## src/rtl/hello_scroller.sv

```systemverilog
// hello_scroller: rotates "HELLO" plus blanks across NUM_DIGITS seven-segment
// displays. A prescaler paces the rotation; switches choose run/pause,
// direction and blanking. Segment outputs are active-low {g,f,e,d,c,b,a}.
module hello_scroller #(
    parameter int NUM_DIGITS = 8,
    parameter int TICK_DIV   = 25000000
) (
    input  logic                    CLOCK_50,
    input  logic                    RESET,
    input  logic [2:0]              SW,
    output logic [7*NUM_DIGITS-1:0] HEX,
    output logic                    TICK
);

    localparam int CW     = (TICK_DIV > 1) ? $clog2(TICK_DIV) : 1;
    localparam int RING_W = 3 * NUM_DIGITS;

    localparam logic [2:0] CODE_H     = 3'd0;
    localparam logic [2:0] CODE_E     = 3'd1;
    localparam logic [2:0] CODE_L     = 3'd2;
    localparam logic [2:0] CODE_O     = 3'd3;
    localparam logic [2:0] CODE_BLANK = 3'd4;

    localparam logic [CW-1:0] CNT_LAST = CW'(TICK_DIV - 1);

    // Message occupies the five leftmost digits; everything else is blank.
    function automatic logic [RING_W-1:0] reset_ring();
        logic [RING_W-1:0] r;
        for (int k = 0; k < NUM_DIGITS; k++) begin
            r[3*k +: 3] = CODE_BLANK;
        end
        r[3*(NUM_DIGITS-1) +: 3] = CODE_H;
        r[3*(NUM_DIGITS-2) +: 3] = CODE_E;
        r[3*(NUM_DIGITS-3) +: 3] = CODE_L;
        r[3*(NUM_DIGITS-4) +: 3] = CODE_L;
        r[3*(NUM_DIGITS-5) +: 3] = CODE_O;
        return r;
    endfunction

    localparam logic [RING_W-1:0] RING_INIT = reset_ring();

    // Character code to active-low segments; unused codes show blank.
    function automatic logic [6:0] seg_decode(input logic [2:0] code);
        logic [6:0] s;
        case (code)
            CODE_H:  s = 7'b0001001;
            CODE_E:  s = 7'b0000110;
            CODE_L:  s = 7'b1000111;
            CODE_O:  s = 7'b1000000;
            default: s = 7'b1111111;
        endcase
        return s;
    endfunction

    logic [CW-1:0]     cnt_q, cnt_d;
    logic [RING_W-1:0] ring_q, ring_d;
    logic              tick_q, tick_d;
    logic              run;
    logic              dir_right;
    logic              blank;
    logic              rotate;

    assign run       = SW[0];
    assign dir_right = SW[1];
    assign blank     = SW[2];

    // Prescaler advance, rotation of the ring and tick generation.
    always_comb begin
        cnt_d  = cnt_q;
        ring_d = ring_q;
        rotate = 1'b0;
        if (run) begin
            if (cnt_q == CNT_LAST) begin
                cnt_d  = '0;
                rotate = 1'b1;
            end else begin
                cnt_d = cnt_q + CW'(1);
            end
        end
        if (rotate) begin
            if (dir_right) begin
                ring_d = {ring_q[2:0], ring_q[RING_W-1:3]};
            end else begin
                ring_d = {ring_q[RING_W-4:0], ring_q[RING_W-1:RING_W-3]};
            end
        end
        tick_d = rotate;
    end

    // State registers; reset restores the message and drops step progress.
    always_ff @(posedge CLOCK_50 or posedge RESET) begin
        if (RESET) begin
            cnt_q  <= '0;
            ring_q <= RING_INIT;
            tick_q <= 1'b0;
        end else begin
            cnt_q  <= cnt_d;
            ring_q <= ring_d;
            tick_q <= tick_d;
        end
    end

    // Zero-latency segment decode, forced off while blanking.
    always_comb begin
        HEX = '1;
        for (int k = 0; k < NUM_DIGITS; k++) begin
            HEX[7*k +: 7] = blank ? 7'b1111111 : seg_decode(ring_q[3*k +: 3]);
        end
    end

    assign TICK = tick_q;

endmodule

```

## config.mk

```make
export PLATFORM = ihp-sg13g2
export DESIGN_NAME = hello_scroller
export DESIGN_NICKNAME = d
export VERILOG_FILES = /design/src/rtl/hello_scroller.sv
export SDC_FILE = /design/constraint.sdc
export NUM_CORES = 1
export LEC_CHECK = 0
export ABC_AREA = 1
export BUFFER_PORTS_ARGS = -buffer_cell sg13g2_buf_2
export CAP_MARGIN = 20
export CELL_PAD_IN_SITES_DETAIL_PLACEMENT = 0
export CELL_PAD_IN_SITES_GLOBAL_PLACEMENT = 1
export CORE_UTILIZATION = 30
export CTS_CLUSTER_DIAMETER = 120
export DETAILED_ROUTE_END_ITERATION = 16
export HOLD_SLACK_MARGIN = 0.03
export PLACE_DENSITY = 0.63
export SLEW_MARGIN = 20
export SYNTH_ARGS = -nofsm -noshare
export SYNTH_HDL_FRONTEND = slang
export SYNTH_SLANG_ARGS = --single-unit
```

## constraint.sdc

```tcl
create_clock -name CLOCK_50 -period 1.54 [get_ports CLOCK_50]
set_input_delay 0.385 -clock CLOCK_50 [delete_from_list [all_inputs] [get_ports CLOCK_50]]
set_output_delay 0.385 -clock CLOCK_50 [all_outputs]
set_load 0.01 [all_outputs]
```

==> tab_implementation.tex, run 1 <==
\begin{tabular}{lr}
\hline
Metric & Value \\
\hline
\multicolumn{2}{l}{\textbf{Run status}} \\
\quad Status & finished, final reports clean \\
\multicolumn{2}{l}{\textbf{Power and ir drop}} \\
\quad Internal power & between 2 and 2.5 mW \\
\quad Combinational cell fraction of total power & under 10\% \\
\quad Switching portion of total power & approximately 17\% \\
\quad Part of the power in the clock network & 19.4\% \\
\quad Seq pwr share & between 70\% and 80\% \\
\quad Maximum resistive drop on vdd & 8.48 mV \\
\quad PD cells & approximately 470 nW/um\^{}2 \\
\quad PnR Total Power & 2.64 mW \\
\quad Total net switching power & 448 uW \\
\quad Lkg Pwr & roughly 650 nW \\
\multicolumn{2}{l}{\textbf{Drt}} \\
\quad Final ANT Viol Nets & 0 \\
\quad Metal4 Routed Length & approximately 86 um \\
\quad Final routed wirelength across all metal layers & 9230 um \\
\quad DR WL Metal3 & about 3800 um \\
\quad Drc violations & 0 \\
\quad Initial drt markers & 90 \\
\quad First-pass iteration count of the detailed router & 6 \\
\quad Metal2 wire length & $\sim$5400 um \\
\quad Number of vias after detailed routing & around 2300 \\
\quad Vias per std cell & 5.36 \\
\quad Routed wirelength normalized by instance count & 21.7 um \\
\multicolumn{2}{l}{\textbf{Setup path}} \\
\quad Arrival time of the worst setup path & 1.43 ns \\
\quad Nature of the critical path endpoint & flip-flop \\
\quad Element type at the critical path start & flip-flop \\
\quad Largest fanout of any net on the critical path & 8 \\
\quad Critical path class & reg2reg \\
\quad WP data required & around 1.7 ns \\
\multicolumn{2}{l}{\textbf{Clocking}} \\
\quad Buffer depth of the longest clock path & 2 \\
\quad Number of buffers inserted during clock tree synthesis & 9 \\
\quad Hold-fix buffer count after cts & 0 \\
\quad Skew-Pair Late Insertion Delay & approximately 0.23 ns \\
\quad Buffer cell driving the clock tree root & buf\_4 \\
\quad Number of buffers inserted by post-CTS setup repair & 0 \\
\quad Number of gates resized after CTS & 0 \\
\quad H-tree levels & 3 \\
\quad Clock-pin slew on the worst setup and hold paths & 0.05 ns \\
\quad Sink count of the clock tree & 50 \\
\quad Clock tree from TritonCTS & built \\
\multicolumn{2}{l}{\textbf{Global routing}} \\
\quad Wire length of the first global-routing pass & around 15000 um \\
\quad Number of antenna violations at the first check in global routing & 0 \\
\quad Pin count of the biggest net entering global routing & 9 \\
\quad Global router's overall resource usage & under 10\% \\
\quad GRT overflow & 0 \\
\quad Via count of the first global-routing pass & 2299 \\
\multicolumn{2}{l}{\textbf{Timing}} \\
\quad Final period demand of the worst path & around 1.3 ns \\
\quad Pins over their fanout limit & 0 \\
\quad Number of pins exceeding their max-slew limit in the final report & 0 \\
\quad Setup repair after global routing missed its margin & false \\
\quad Worst clock skew on the final layout & 0.00391 ns \\
\quad Post-route clock period utilization & between 80\% and 90\% \\
\quad Worst slew pin tran & 0.225 ns \\
\quad Worst slack on hold paths & roughly 0.29 ns \\
\quad Count of endpoints failing setup in the final report & 0 \\
\quad Number of endpoints with negative hold slack in the final report & 0 \\
\quad Slew headroom & roughly nine tenths \\
\quad Max Freq & 757 MHz \\
\quad Setup\_tns & 0 ns \\
\multicolumn{2}{l}{\textbf{Die}} \\
\quad Initial Utilization & $\sim$31\% \\
\quad Row count & 33 \\
\quad Floorplan core area & approximately 16000 sq um \\
\quad Ports & 62 \\
\quad Die X & around 160 um \\
\quad Tapcells & 0 \\
\quad Die area & 26500 sq um \\
\quad Vertical die dimension & 163 um \\
\multicolumn{2}{l}{\textbf{Placed design}} \\
\quad RD Place Congestion & between 0.4 and 0.5 \\
\quad Count of buffers inserted at the top-level ports & 61 \\
\quad Detailed Place HPWL & 7470 um \\
\quad Post-DP Area & 5500 sq um \\
\multicolumn{2}{l}{\textbf{Logic synthesis}} \\
\quad Primary FF master, synth & dfrbpq\_1 \\
\quad Synth Net Count & about 350 \\
\quad Leading area contributor after synthesis & dfrbpq\_1 \\
\quad Part of the Yosys area used for sequential elements & between 40\% and 50\% \\
\quad Count of cell types in the netlist & 25 \\
\quad Total of warnings raised by yosys & 1 \\
\quad Count of mapped cells out of synthesis & roughly 350 \\
\quad Mean post-synth cell area & $\sim$14 sq um \\
\quad Ranking of synthesized cells by area & dfrbpq\_1 50\%, nand2\_1 8.6\%, nor2\_1 6.9\% \\
\quad Flip-flop and latch count after synthesis & 50 \\
\quad Total standard cell area after synthesis & approximately 4900 sq um \\
\quad Share of Yosys cell area claimed by the top area cell type & between 40\% and 50\% \\
\multicolumn{2}{l}{\textbf{Layout}} \\
\quad Number of antenna diodes & 0 \\
\quad Final std cell area, no fill & roughly 5700 sq um \\
\quad Utilization after layout & a little over a third \\
\quad Ratio of cells with drive above 1 in the final layout & 19.2\% \\
\quad Final Net Count & around 430 \\
\quad Area growth from synthesis to layout & 15.4\% \\
\multicolumn{2}{l}{\textbf{Worst hold path}} \\
\quad Hold crit path type & reg2reg \\
\multicolumn{2}{l}{\textbf{Flow run}} \\
\quad Reported max-cap violation count & 0 \\
\hline
\end{tabular}
-- synth_stat cells (3+ instances only) --
master and instances:
a21oi_1 31, buf_1 23, buf_2 3, dfrbpq_1 50
inv_1 42, nand2_1 58, nand2b_1 5, nand3_1 9
nand4_1 3, nor2_1 47, nor2b_1 7, nor3_1 6
o21ai_1 34, xnor2_1 12, xor2_1 5
-- state kept, by name (all words and copies together) (netlist names) --
| signal | count |
|---|---|
| TICK | 1 |
| ring_q | 24 |
| cnt_q | 25 |
-- layout by cell type, fill, tap and decap left out, types with 3 or more instances in the layout --
cell type / instances
buf_2: 63
nand2_1: 58
dfrbpq_1: 50
inv_1: 48
nor2_1: 47
o21ai_1: 34
a21oi_1: 31
buf_1: 24
xnor2_1: 12
buf_4: 12
nand3_1: 9
nor2b_1: 7
nor3_1: 6
nand2b_1: 5
xor2_1: 5
nand4_1: 3
-- critical path: stages (launching register included) --
cell and delay [ns]:
dfrbpq_1 0.21, nand3_1 0.16, or2_1 0.14, nor4_1 0.12
nand3_1 0.18, buf_4 0.14, buf_1 0.14, o21ai_1 0.11
-- worst paths after layout --
path	endpoint	slack (ns)	from	cells after the start
setup / recovery	ring_q[19]	0.22	cnt_q[3]	7
hold / removal	cnt_q[8]	0.29	cnt_q[8]	2
setup reg to reg	ring_q[19]	0.22	cnt_q[3]	7
hold reg to reg	cnt_q[8]	0.29	cnt_q[8]	2
max in group asynchronous	ring_q[2]	0.69	RESET	4
min in group asynchronous	ring_q[9]	0.46	RESET	2
-- cell type report --
class | count | area, sq um
repair buffers | 91 | 813
clock buffers | 9 | 131
inverters | 43 | 236
multi-input cells | 227 | 2010
flip-flops and latches | 50 | 2450
fillers | 1060 | 10200
clock inverters | 6 | 32.7
-- power groups by stage --
stage	combinational (mW)	clock, mW	sequential, mW
after floorplan	0.151	0	1.93
after global placement	0.217	0	1.94
after detailed placement	0.218	0	1.94
after CTS	0.217	0.531	1.92
after global routing	0.241	0.578	1.93
final	0.212	0.513	1.92
-- per-stage QoR --
stage          setup WS [ns]  instances
2_1_floorplan         0.0726        347
5_1_grt               0.0740        426
3_5_place_dp          0.0881        411
6_report               0.218        426
4_1_cts                0.184        426
3_3_place_gp           0.128        411
-- per-layer routing --
| layer | share of wire, % | global-route usage, % |
|---|---|---|
| Metal2 | 58 | 12.6 |
| Metal3 | 41 | 7.55 |
| Metal4 | 0.93 | 0 |
| Metal5 | 0 | 0 |
-- kinds of logic after synthesis --
logic type / synth area share, %
AND/OR/NAND/NOR: 23.2
flip-flops: 49.9
buffers and inverters: 9.24
multiplexers: 0.370
XOR/XNOR: 5.03
AO/OA/AOI/OAI: 12.3
Note: power is estimated with default switching activity, not from simulation.
==> inputs of run 2 (changes only) <==
--- a/config.mk
+++ b/config.mk
@@ -14,7 +14,7 @@
 export CTS_CLUSTER_DIAMETER = 120
 export DETAILED_ROUTE_END_ITERATION = 16
 export HOLD_SLACK_MARGIN = 0.03
-export PLACE_DENSITY = 0.63
+export PLACE_DENSITY = 0.61
 export SLEW_MARGIN = 20
 export SYNTH_ARGS = -nofsm -noshare
 export SYNTH_HDL_FRONTEND = slang
==> constraint.sdc (replaced) <==
create_clock -name CLOCK_50 -period 1.3 [get_ports CLOCK_50]
set_input_delay 0.325 -clock CLOCK_50 [delete_from_list [all_inputs] [get_ports CLOCK_50]]
set_output_delay 0.325 -clock CLOCK_50 [all_outputs]
set_load 0.01 [all_outputs]
==> run 2 against run 1 <==
Net effect: critical path depth increased by 3; non-clock buffer count increased by 23; via count increased by 3.9%; first-iteration DRC count increased by 3.3%; combinational power increased by 49%; maximum frequency increased by 5.0%; flip-flop and latch count unchanged; die area unchanged.
==> tab_implementation.tex, run 2 (synthesized netlist as in run 1, its figures left out) <==
\begin{tabular}{lr}
\hline
Metric & Value \\
\hline
\multicolumn{2}{l}{\textbf{Drt}} \\
\quad Final ANT Viol Nets & 0 (unchanged) \\
\quad Metal4 Routed Length & 42 um (was 86 um) \\
\quad Final routed wirelength across all metal layers & 9440 um (was 9230 um) \\
\quad Number of vias after detailed routing & 2372 (was 2284) \\
\quad Metal2 wire length & 4710 um (was 5350 um) \\
\quad Top routing layer used & Metal4 (unchanged) \\
\quad Drc violations & 0 (unchanged) \\
\quad DR WL Metal3 & 4690 um (was 3790 um) \\
\quad Initial drt markers & 93 (was 90) \\
\quad First-pass iteration count of the detailed router & 4 (was 6) \\
\quad Vias per std cell & 5.28 (was 5.36) \\
\quad Routed wirelength normalized by instance count & 21.0 um (was 21.7 um) \\
\multicolumn{2}{l}{\textbf{Layout}} \\
\quad Ratio of cells with drive above 1 in the final layout & 23.2\% (was 19.2\%) \\
\quad Register area & 2450 sq um (about the same) \\
\quad Commonest non-fill, non-tap cells in the layout & 68 x buf\_2, 55 x nand2\_1, 49 x dfrbpq\_1 (was 63 x buf\_2, 58 x nand2\_1, 50 x dfrbpq\_1) \\
\quad Most common library cell in the layout ignoring fill and taps & buf\_2 (unchanged) \\
\quad Filler cells & 1050 (was 1060) \\
\quad Final Net Count & 450 (was 427) \\
\quad Utilization after layout & 37.1\% (was 35.7\%) \\
\quad Number of flip-flops in the largest register & 25 (unchanged) \\
\quad Register containing the most flip-flops in the final layout & cnt\_q (unchanged) \\
\quad Area taken by multi-input logic gates & 2040 sq um (was 2010 sq um) \\
\quad Number of antenna diodes & 0 (unchanged) \\
\quad Area growth from synthesis to layout & 20.0\% (was 15.4\%) \\
\quad Final std cell area, no fill & 5890 sq um (was 5670 sq um) \\
\multicolumn{2}{l}{\textbf{Power and ir drop}} \\
\quad Switching portion of total power & 17.6\% (was 16.9\%) \\
\quad Total net switching power & 564 uW (was 448 uW) \\
\quad Maximum resistive drop on vdd & 6.68 mV (was 8.48 mV) \\
\quad Combinational cell fraction of total power & 9.9\% (was 8.0\%) \\
\quad PD cells & 543 nW/um\^{}2 (was 466 nW/um\^{}2) \\
\quad Internal power & 2.63 mW (was 2.20 mW) \\
\quad Lkg Pwr & 640 nW (was 655 nW) \\
\quad PnR Total Power & 3.20 mW (was 2.64 mW) \\
\quad Part of the power in the clock network & 19.5\% (was 19.4\%) \\
\quad Seq pwr share & 70.7\% (was 72.6\%) \\
\multicolumn{2}{l}{\textbf{Setup path}} \\
\quad Largest fanout of any net on the critical path & 4 (was 8) \\
\quad WP data required & 1.42 ns (was 1.65 ns) \\
\quad Arrival time of the worst setup path & 1.38 ns (was 1.43 ns) \\
\quad Cells along the critical path & buf\_2 > nand3\_1 > nor3\_2 > nand4\_1 > buf\_4 > nor3\_2 > nand3\_1 > nand2\_1 > nand2\_1 > nor2b\_1 (was nand3\_1 > or2\_1 > nor4\_1 > nand3\_1 > buf\_4 > buf\_1 > o21ai\_1) \\
\quad Buffer and inverter count on the worst path & 2 (unchanged) \\
\quad Nature of the critical path endpoint & flip-flop (unchanged) \\
\quad Peak per-stage delay on the critical path & 0.20 ns (was 0.21 ns) \\
\quad Critical-path cell with the highest stage delay & dfrbpq\_2 (was dfrbpq\_1) \\
\quad Element type at the critical path start & flip-flop (unchanged) \\
\quad Worst Reg-to-Reg Cells & 10 (was 7) \\
\quad Gate family responsible for the most delay along the worst path & simple AND/OR/NAND/NOR gates (unchanged) \\
\quad Levels on crit path & 10 (was 7) \\
\quad Critical path class & reg2reg (unchanged) \\
\multicolumn{2}{l}{\textbf{Flow run}} \\
\quad Reported max-cap violation count & 0 (unchanged) \\
\multicolumn{2}{l}{\textbf{Placed design}} \\
\quad Detailed Place HPWL & 7480 um (was 7470 um) \\
\quad Post-DP Area & 5620 sq um (was 5500 sq um) \\
\quad Count of buffers inserted at the top-level ports & 61 (unchanged) \\
\quad RD Place Congestion & 0.516 (was 0.440) \\
\multicolumn{2}{l}{\textbf{Timing}} \\
\quad Number of pins exceeding their max-slew limit in the final report & 0 (unchanged) \\
\quad Worst slack on hold paths & 0.286 ns (was 0.289 ns) \\
\quad Worst slew pin tran & 0.241 ns (was 0.225 ns) \\
\quad Pins over their fanout limit & 0 (unchanged) \\
\quad Setup repair after global routing missed its margin & true (was false) \\
\quad Post-route clock period utilization & 96.8\% (was 85.8\%) \\
\quad Count of endpoints failing setup in the final report & 0 (unchanged) \\
\quad Final period demand of the worst path & 1.26 ns (was 1.32 ns) \\
\quad Max Freq & 794 MHz (was 757 MHz) \\
\quad Number of endpoints with negative hold slack in the final report & 0 (unchanged) \\
\quad Slew headroom & 90.4\% (was 91.0\%) \\
\quad Worst clock skew on the final layout & 0.00704 ns (was 0.00391 ns) \\
\multicolumn{2}{l}{\textbf{Global routing}} \\
\quad Wire length of the first global-routing pass & 15300 um (was 14600 um) \\
\quad Global router's overall resource usage & 5.09\% (was 4.90\%) \\
\quad GRT overflow & 0 (unchanged) \\
\quad Number of antenna violations at the first check in global routing & 0 (unchanged) \\
\quad Via count of the first global-routing pass & 2492 (was 2299) \\
\quad Pin count of the biggest net entering global routing & 9 (unchanged) \\
\multicolumn{2}{l}{\textbf{Clocking}} \\
\quad Number of buffers inserted during clock tree synthesis & 9 (unchanged) \\
\quad Clock-pin slew on the worst setup and hold paths & 0.05 ns (about the same) \\
\quad Sink count of the clock tree & 50 (unchanged) \\
\quad Clock tree from TritonCTS & built (unchanged) \\
\quad H-tree levels & 3 (unchanged) \\
\quad Buffer cell driving the clock tree root & buf\_4 (unchanged) \\
\quad Hold-fix buffer count after cts & 0 (unchanged) \\
\quad Skew-Pair Late Insertion Delay & 0.24 ns (was 0.23 ns) \\
\quad Buffer depth of the longest clock path & 2 (unchanged) \\
\multicolumn{2}{l}{\textbf{Worst hold path}} \\
\quad Hold crit path type & reg2reg (unchanged) \\
\quad Hold path depth & 1 (was 2) \\
\multicolumn{2}{l}{\textbf{Die}} \\
\quad Die X & 163 um (unchanged) \\
\quad Initial Utilization & 30.9\% (unchanged) \\
\quad Vertical die dimension & 163 um (unchanged) \\
\quad Ports & 62 (unchanged) \\
\quad Tapcells & 0 (unchanged) \\
\quad Floorplan core area & 15900 sq um (unchanged) \\
\quad Row count & 33 (unchanged) \\
\quad Die area & 26500 sq um (unchanged) \\
\multicolumn{2}{l}{\textbf{Run status}} \\
\quad Status & finished, final reports clean (unchanged) \\
\hline
\end{tabular}
## run 2: cell count changes in the layout (fill, tap and decap cells not counted), moves of 5 or more
cell	before	now
buf_1	24	41
buf_2	63	68
inv_1	48	43
inv_2	1	6
nor2_1	47	42
nor2_2	2	7
## run 2: timing repair
action | in CTS | in global routing
hold endpoints to repair | 0 | 0
endpoints found under the setup margin | 0 | 27
gates resized for setup | 0 | 20
setup buffers | 0 | 6
## run 2: path summary, 6_finish.rpt
| check | from | to | slack [ns] |
|---|---|---|---|
| setup / recovery | cnt_q[0] | cnt_q[24] | 0.04 |
| hold / removal | cnt_q[0] | cnt_q[0] | 0.29 |
| setup reg to reg | cnt_q[0] | cnt_q[24] | 0.04 |
| hold reg to reg | cnt_q[0] | cnt_q[0] | 0.29 |
| max in group asynchronous | RESET | ring_q[14] | 0.63 |
| min in group asynchronous | RESET | cnt_q[11] | 0.34 |
## run 2: stage by stage
stage / setup WS, ns / std cells / setup TNS [ns]
floorplan: 0.0225 / 347 / 0
CTS: 0.0449 / 443 / 0
global route: -0.0490 / 449 / -0.205
finish: 0.0413 / 449 / 0
global placement: -0.00343 / 428 / -0.00343
detailed placement: -0.0429 / 428 / -0.147
## run 2: layout make-up
type | count | area share, %
Timing Repair Buffer | 114 | 16.8
Sequential cell | 50 | 41.6
Inverter | 43 | 4.16
Clock inverter | 6 | 0.555
Multi-Input combinational cell | 227 | 34.7
Clock buffer | 9 | 2.22
## run 2: layer usage
metal	vias up	GRT usage [%]
Metal5	-	0
Metal4	0	0
Metal3	16	8.85
Metal2	1025	11.8
Metal1	1331	-
## run 2: power groups by stage
stage / clock (mW) / sequential, mW / combinational [mW]
CTS: 0.641 / 2.26 / 0.308
floorplan: 0 / 2.29 / 0.180
global route: 0.709 / 2.27 / 0.356
detailed placement: 0 / 2.29 / 0.303
global placement: 0 / 2.29 / 0.298
finish: 0.623 / 2.26 / 0.316
==> inputs of run 3 (changes only) <==
--- a/config.mk
+++ b/config.mk
@@ -15,6 +15,7 @@
 export DETAILED_ROUTE_END_ITERATION = 16
 export HOLD_SLACK_MARGIN = 0.03
 export PLACE_DENSITY = 0.61
+export SETUP_SLACK_MARGIN = 0.05
 export SLEW_MARGIN = 20
 export SYNTH_ARGS = -nofsm -noshare
 export SYNTH_HDL_FRONTEND = slang
==> run 3 against run 2 <==
Net effect: global-route usage barely moved; total power fell by 0.51%; die area did not move; via count rose by 0.89%; register-to-register slack barely moved; cell count rose by 0.22%; routed wire length rose by 0.89%; sequential power barely moved; worst hold slack improved by 0.0017 ns; maximum frequency rose by 0.13%; critical path depth rose by 1; core utilization rose by 0.79 points; critical path type unchanged.
==> tab_implementation.tex, run 3 (synthesized netlist as in run 1, its figures left out) <==
\begin{tabular}{lr}
\hline
Metric & Value \\
\hline
\multicolumn{2}{l}{\textbf{Die}} \\
\quad Tapcells & 0 (unchanged) \\
\quad Die X & 163 um (unchanged) \\
\quad Row count & 33 (unchanged) \\
\quad Ports & 62 (unchanged) \\
\quad Vertical die dimension & 163 um (unchanged) \\
\quad Die area & 26500 sq um (unchanged) \\
\quad Initial Utilization & 30.9\% (unchanged) \\
\quad Floorplan core area & 15900 sq um (unchanged) \\
\multicolumn{2}{l}{\textbf{Power and ir drop}} \\
\quad PnR Total Power & 3.18 mW (was 3.20 mW) \\
\quad Maximum resistive drop on vdd & 6.19 mV (was 6.68 mV) \\
\quad Lkg Pwr & 637 nW (was 640 nW) \\
\quad PD cells & 529 nW/um\^{}2 (was 543 nW/um\^{}2) \\
\multicolumn{2}{l}{\textbf{Layout}} \\
\quad Most common library cell in the layout ignoring fill and taps & buf\_2 (unchanged) \\
\quad Number of flip-flops in the largest register & 25 (unchanged) \\
\quad Filler cells & 1044 (was 1050) \\
\quad Register containing the most flip-flops in the final layout & cnt\_q (unchanged) \\
\quad Ratio of cells with drive above 1 in the final layout & 26.0\% (was 23.2\%) \\
\quad Area taken by multi-input logic gates & 2060 sq um (was 2040 sq um) \\
\quad Commonest non-fill, non-tap cells in the layout & 68 x buf\_2, 55 x nand2\_1, 46 x dfrbpq\_1 (was 68 x buf\_2, 55 x nand2\_1, 49 x dfrbpq\_1) \\
\quad Number of antenna diodes & 0 (unchanged) \\
\quad Final Net Count & 451 (was 450) \\
\quad Non-filler instance count after layout & 450 (was 449) \\
\quad Final std cell area, no fill & 6010 sq um (was 5890 sq um) \\
\quad Register area & 2460 sq um (was 2450 sq um) \\
\quad Area growth from synthesis to layout & 22.5\% (was 20.0\%) \\
\multicolumn{2}{l}{\textbf{Placed design}} \\
\quad Post-DP Area & 5680 sq um (was 5620 sq um) \\
\quad Number of cells in the design after placement & 424 (was 428) \\
\quad Detailed Place HPWL & 7500 um (was 7480 um) \\
\quad RD Place Congestion & 0.518 (was 0.516) \\
\quad Count of buffers inserted at the top-level ports & 61 (unchanged) \\
\multicolumn{2}{l}{\textbf{Drt}} \\
\quad Final routed wirelength across all metal layers & 9530 um (was 9440 um) \\
\quad Drc violations & 0 (unchanged) \\
\quad Vias per std cell & 5.32 (was 5.28) \\
\quad Metal4 Routed Length & 59 um (was 42 um) \\
\quad First-pass iteration count of the detailed router & 4 (unchanged) \\
\quad Routed wirelength normalized by instance count & 21.2 um (was 21.0 um) \\
\quad Final ANT Viol Nets & 0 (unchanged) \\
\quad Number of vias after detailed routing & 2393 (was 2372) \\
\quad Top routing layer used & Metal4 (unchanged) \\
\quad Metal2 wire length & 4770 um (was 4710 um) \\
\quad DR WL Metal3 & 4700 um (was 4690 um) \\
\quad Initial drt markers & 88 (was 93) \\
\multicolumn{2}{l}{\textbf{Clocking}} \\
\quad Skew-Pair Late Insertion Delay & 0.24 ns (about the same) \\
\quad Buffer depth of the longest clock path & 2 (unchanged) \\
\quad Sink count of the clock tree & 50 (unchanged) \\
\quad Clock-pin slew on the worst setup and hold paths & 0.05 ns (about the same) \\
\quad H-tree levels & 3 (unchanged) \\
\quad Number of buffers inserted during clock tree synthesis & 9 (unchanged) \\
\quad Buffer cell driving the clock tree root & buf\_4 (unchanged) \\
\quad Hold-fix buffer count after cts & 0 (unchanged) \\
\quad Clock tree from TritonCTS & built (unchanged) \\
\multicolumn{2}{l}{\textbf{Setup path}} \\
\quad Reg2reg start & cnt\_q[13] (was cnt\_q[0]) \\
\quad Largest fanout of any net on the critical path & 3 (was 4) \\
\quad Element type at the critical path start & flip-flop (unchanged) \\
\quad Worst Reg-to-Reg Cells & 11 (was 10) \\
\quad WP data required & 1.42 ns (about the same) \\
\quad Nature of the critical path endpoint & flip-flop (unchanged) \\
\quad End of the worst register-to-register path & cnt\_q[21] (was cnt\_q[24]) \\
\quad Arrival time of the worst setup path & 1.37 ns (was 1.38 ns) \\
\quad Worst reg2reg setup slack & 0.04 ns (about the same) \\
\quad Critical path class & reg2reg (unchanged) \\
\multicolumn{2}{l}{\textbf{Worst hold path}} \\
\quad Start point of the worst hold path & cnt\_q[4] (was cnt\_q[0]) \\
\quad Hold path depth & 2 (was 1) \\
\quad Hold crit path type & reg2reg (unchanged) \\
\quad Worst min-delay path endpoint & cnt\_q[4] (was cnt\_q[0]) \\
\multicolumn{2}{l}{\textbf{Timing}} \\
\quad Worst slew pin tran & 0.235 ns (was 0.241 ns) \\
\quad Worst clock skew on the final layout & 0.00469 ns (was 0.00704 ns) \\
\quad Post-route clock period utilization & 96.7\% (was 96.8\%) \\
\quad Setup\_tns & 0 ns (unchanged) \\
\quad Count of endpoints failing setup in the final report & 0 (unchanged) \\
\quad Pins over their fanout limit & 0 (unchanged) \\
\quad Number of endpoints with negative hold slack in the final report & 0 (unchanged) \\
\quad Setup repair after global routing missed its margin & true (unchanged) \\
\quad Max Freq & 796 MHz (was 794 MHz) \\
\quad Final period demand of the worst path & 1.26 ns (about the same) \\
\quad Number of pins exceeding their max-slew limit in the final report & 0 (unchanged) \\
\quad Slew headroom & 90.6\% (was 90.4\%) \\
\multicolumn{2}{l}{\textbf{Global routing}} \\
\quad Via count of the first global-routing pass & 2464 (was 2492) \\
\quad GRT overflow & 0 (unchanged) \\
\quad Wire length of the first global-routing pass & 15200 um (was 15300 um) \\
\quad Pin count of the biggest net entering global routing & 9 (unchanged) \\
\quad Global router's overall resource usage & 5.07\% (was 5.09\%) \\
\quad Number of antenna violations at the first check in global routing & 0 (unchanged) \\
\multicolumn{2}{l}{\textbf{Run status}} \\
\quad Status & finished, final reports clean (unchanged) \\
\multicolumn{2}{l}{\textbf{Flow run}} \\
\quad Reported max-cap violation count & 0 (unchanged) \\
\hline
\end{tabular}
## run 3: cell types whose count changed in the layout (fill, tap and decap cells not counted), moves of 3 or more
| cell | before | now |
|---|---|---|
| buf_1 | 41 | 36 |
| buf_8 | 0 | 5 |
| dfrbpq_1 | 49 | 46 |
| dfrbpq_2 | 1 | 4 |
| nor2_1 | 42 | 39 |
| nor2_2 | 7 | 10 |
## run 3: routing by layer
| metal | track usage (%) | vias to the layer above |
|---|---|---|
| Metal2 | 11.7 | 1051 |
| Metal4 | 0 | 0 |
| Metal3 | 8.85 | 16 |
| Metal5 | 0 | - |
| Metal1 | - | 1326 |
## run 3: timing repair
item                                    4_1_cts  5_1_grt
setup buffers                                 4        7
endpoints found under the setup margin        1       56
pin swaps                                     6       12
gates resized for setup                       5       22
## run 3: where the power goes
part | internal (mW) | switching (mW)
clock | 0.269 | 0.346
sequential | 2.22 | 0.0498
combinational | 0.135 | 0.157
## run 3: worst max-delay path by stage
stage / start / to / depth (start not counted)
CTS: cnt_q[0] / cnt_q[24] / 9
detailed placement: SW[0] / cnt_q[24] / 10
global placement: SW[0] / cnt_q[24] / 10
floorplan: SW[0] / cnt_q[24] / 8
global route: cnt_q[3] / cnt_q[21] / 9
finish: cnt_q[13] / cnt_q[21] / 11
## run 3: final cells by class
cell class | instances | share of cell area [%]
Clock buffer | 9 | 2.17
Multi-Input combinational cell | 227 | 34.3
Sequential cell | 50 | 40.8
Timing Repair Buffer | 115 | 18.0
Clock inverter | 6 | 0.543
Inverter | 43 | 4.13
## run 3: worst max-delay path: stages (launching register included)
cell and delay [ns]:
dfrbpq_1 0.21, nand2_2 0.07, inv_1 0.05, nand2_1 0.08, nor2_2 0.07, nand4_1 0.13, buf_4 0.12, buf_8 0.07
nor2_2 0.07, inv_2 0.04, o21ai_1 0.12, a21oi_1 0.10
## run 3: per-stage QoR
stage	util (%)	setup slack, ns	hold WS [ns]
floorplan	-	0.0225	0.262
global placement	35.8	-0.0247	0.273
detailed placement	35.8	-0.0621	0.276
CTS	37.1	0.0524	0.290
global route	37.9	-0.0892	0.307
finish	37.9	0.0430	0.288
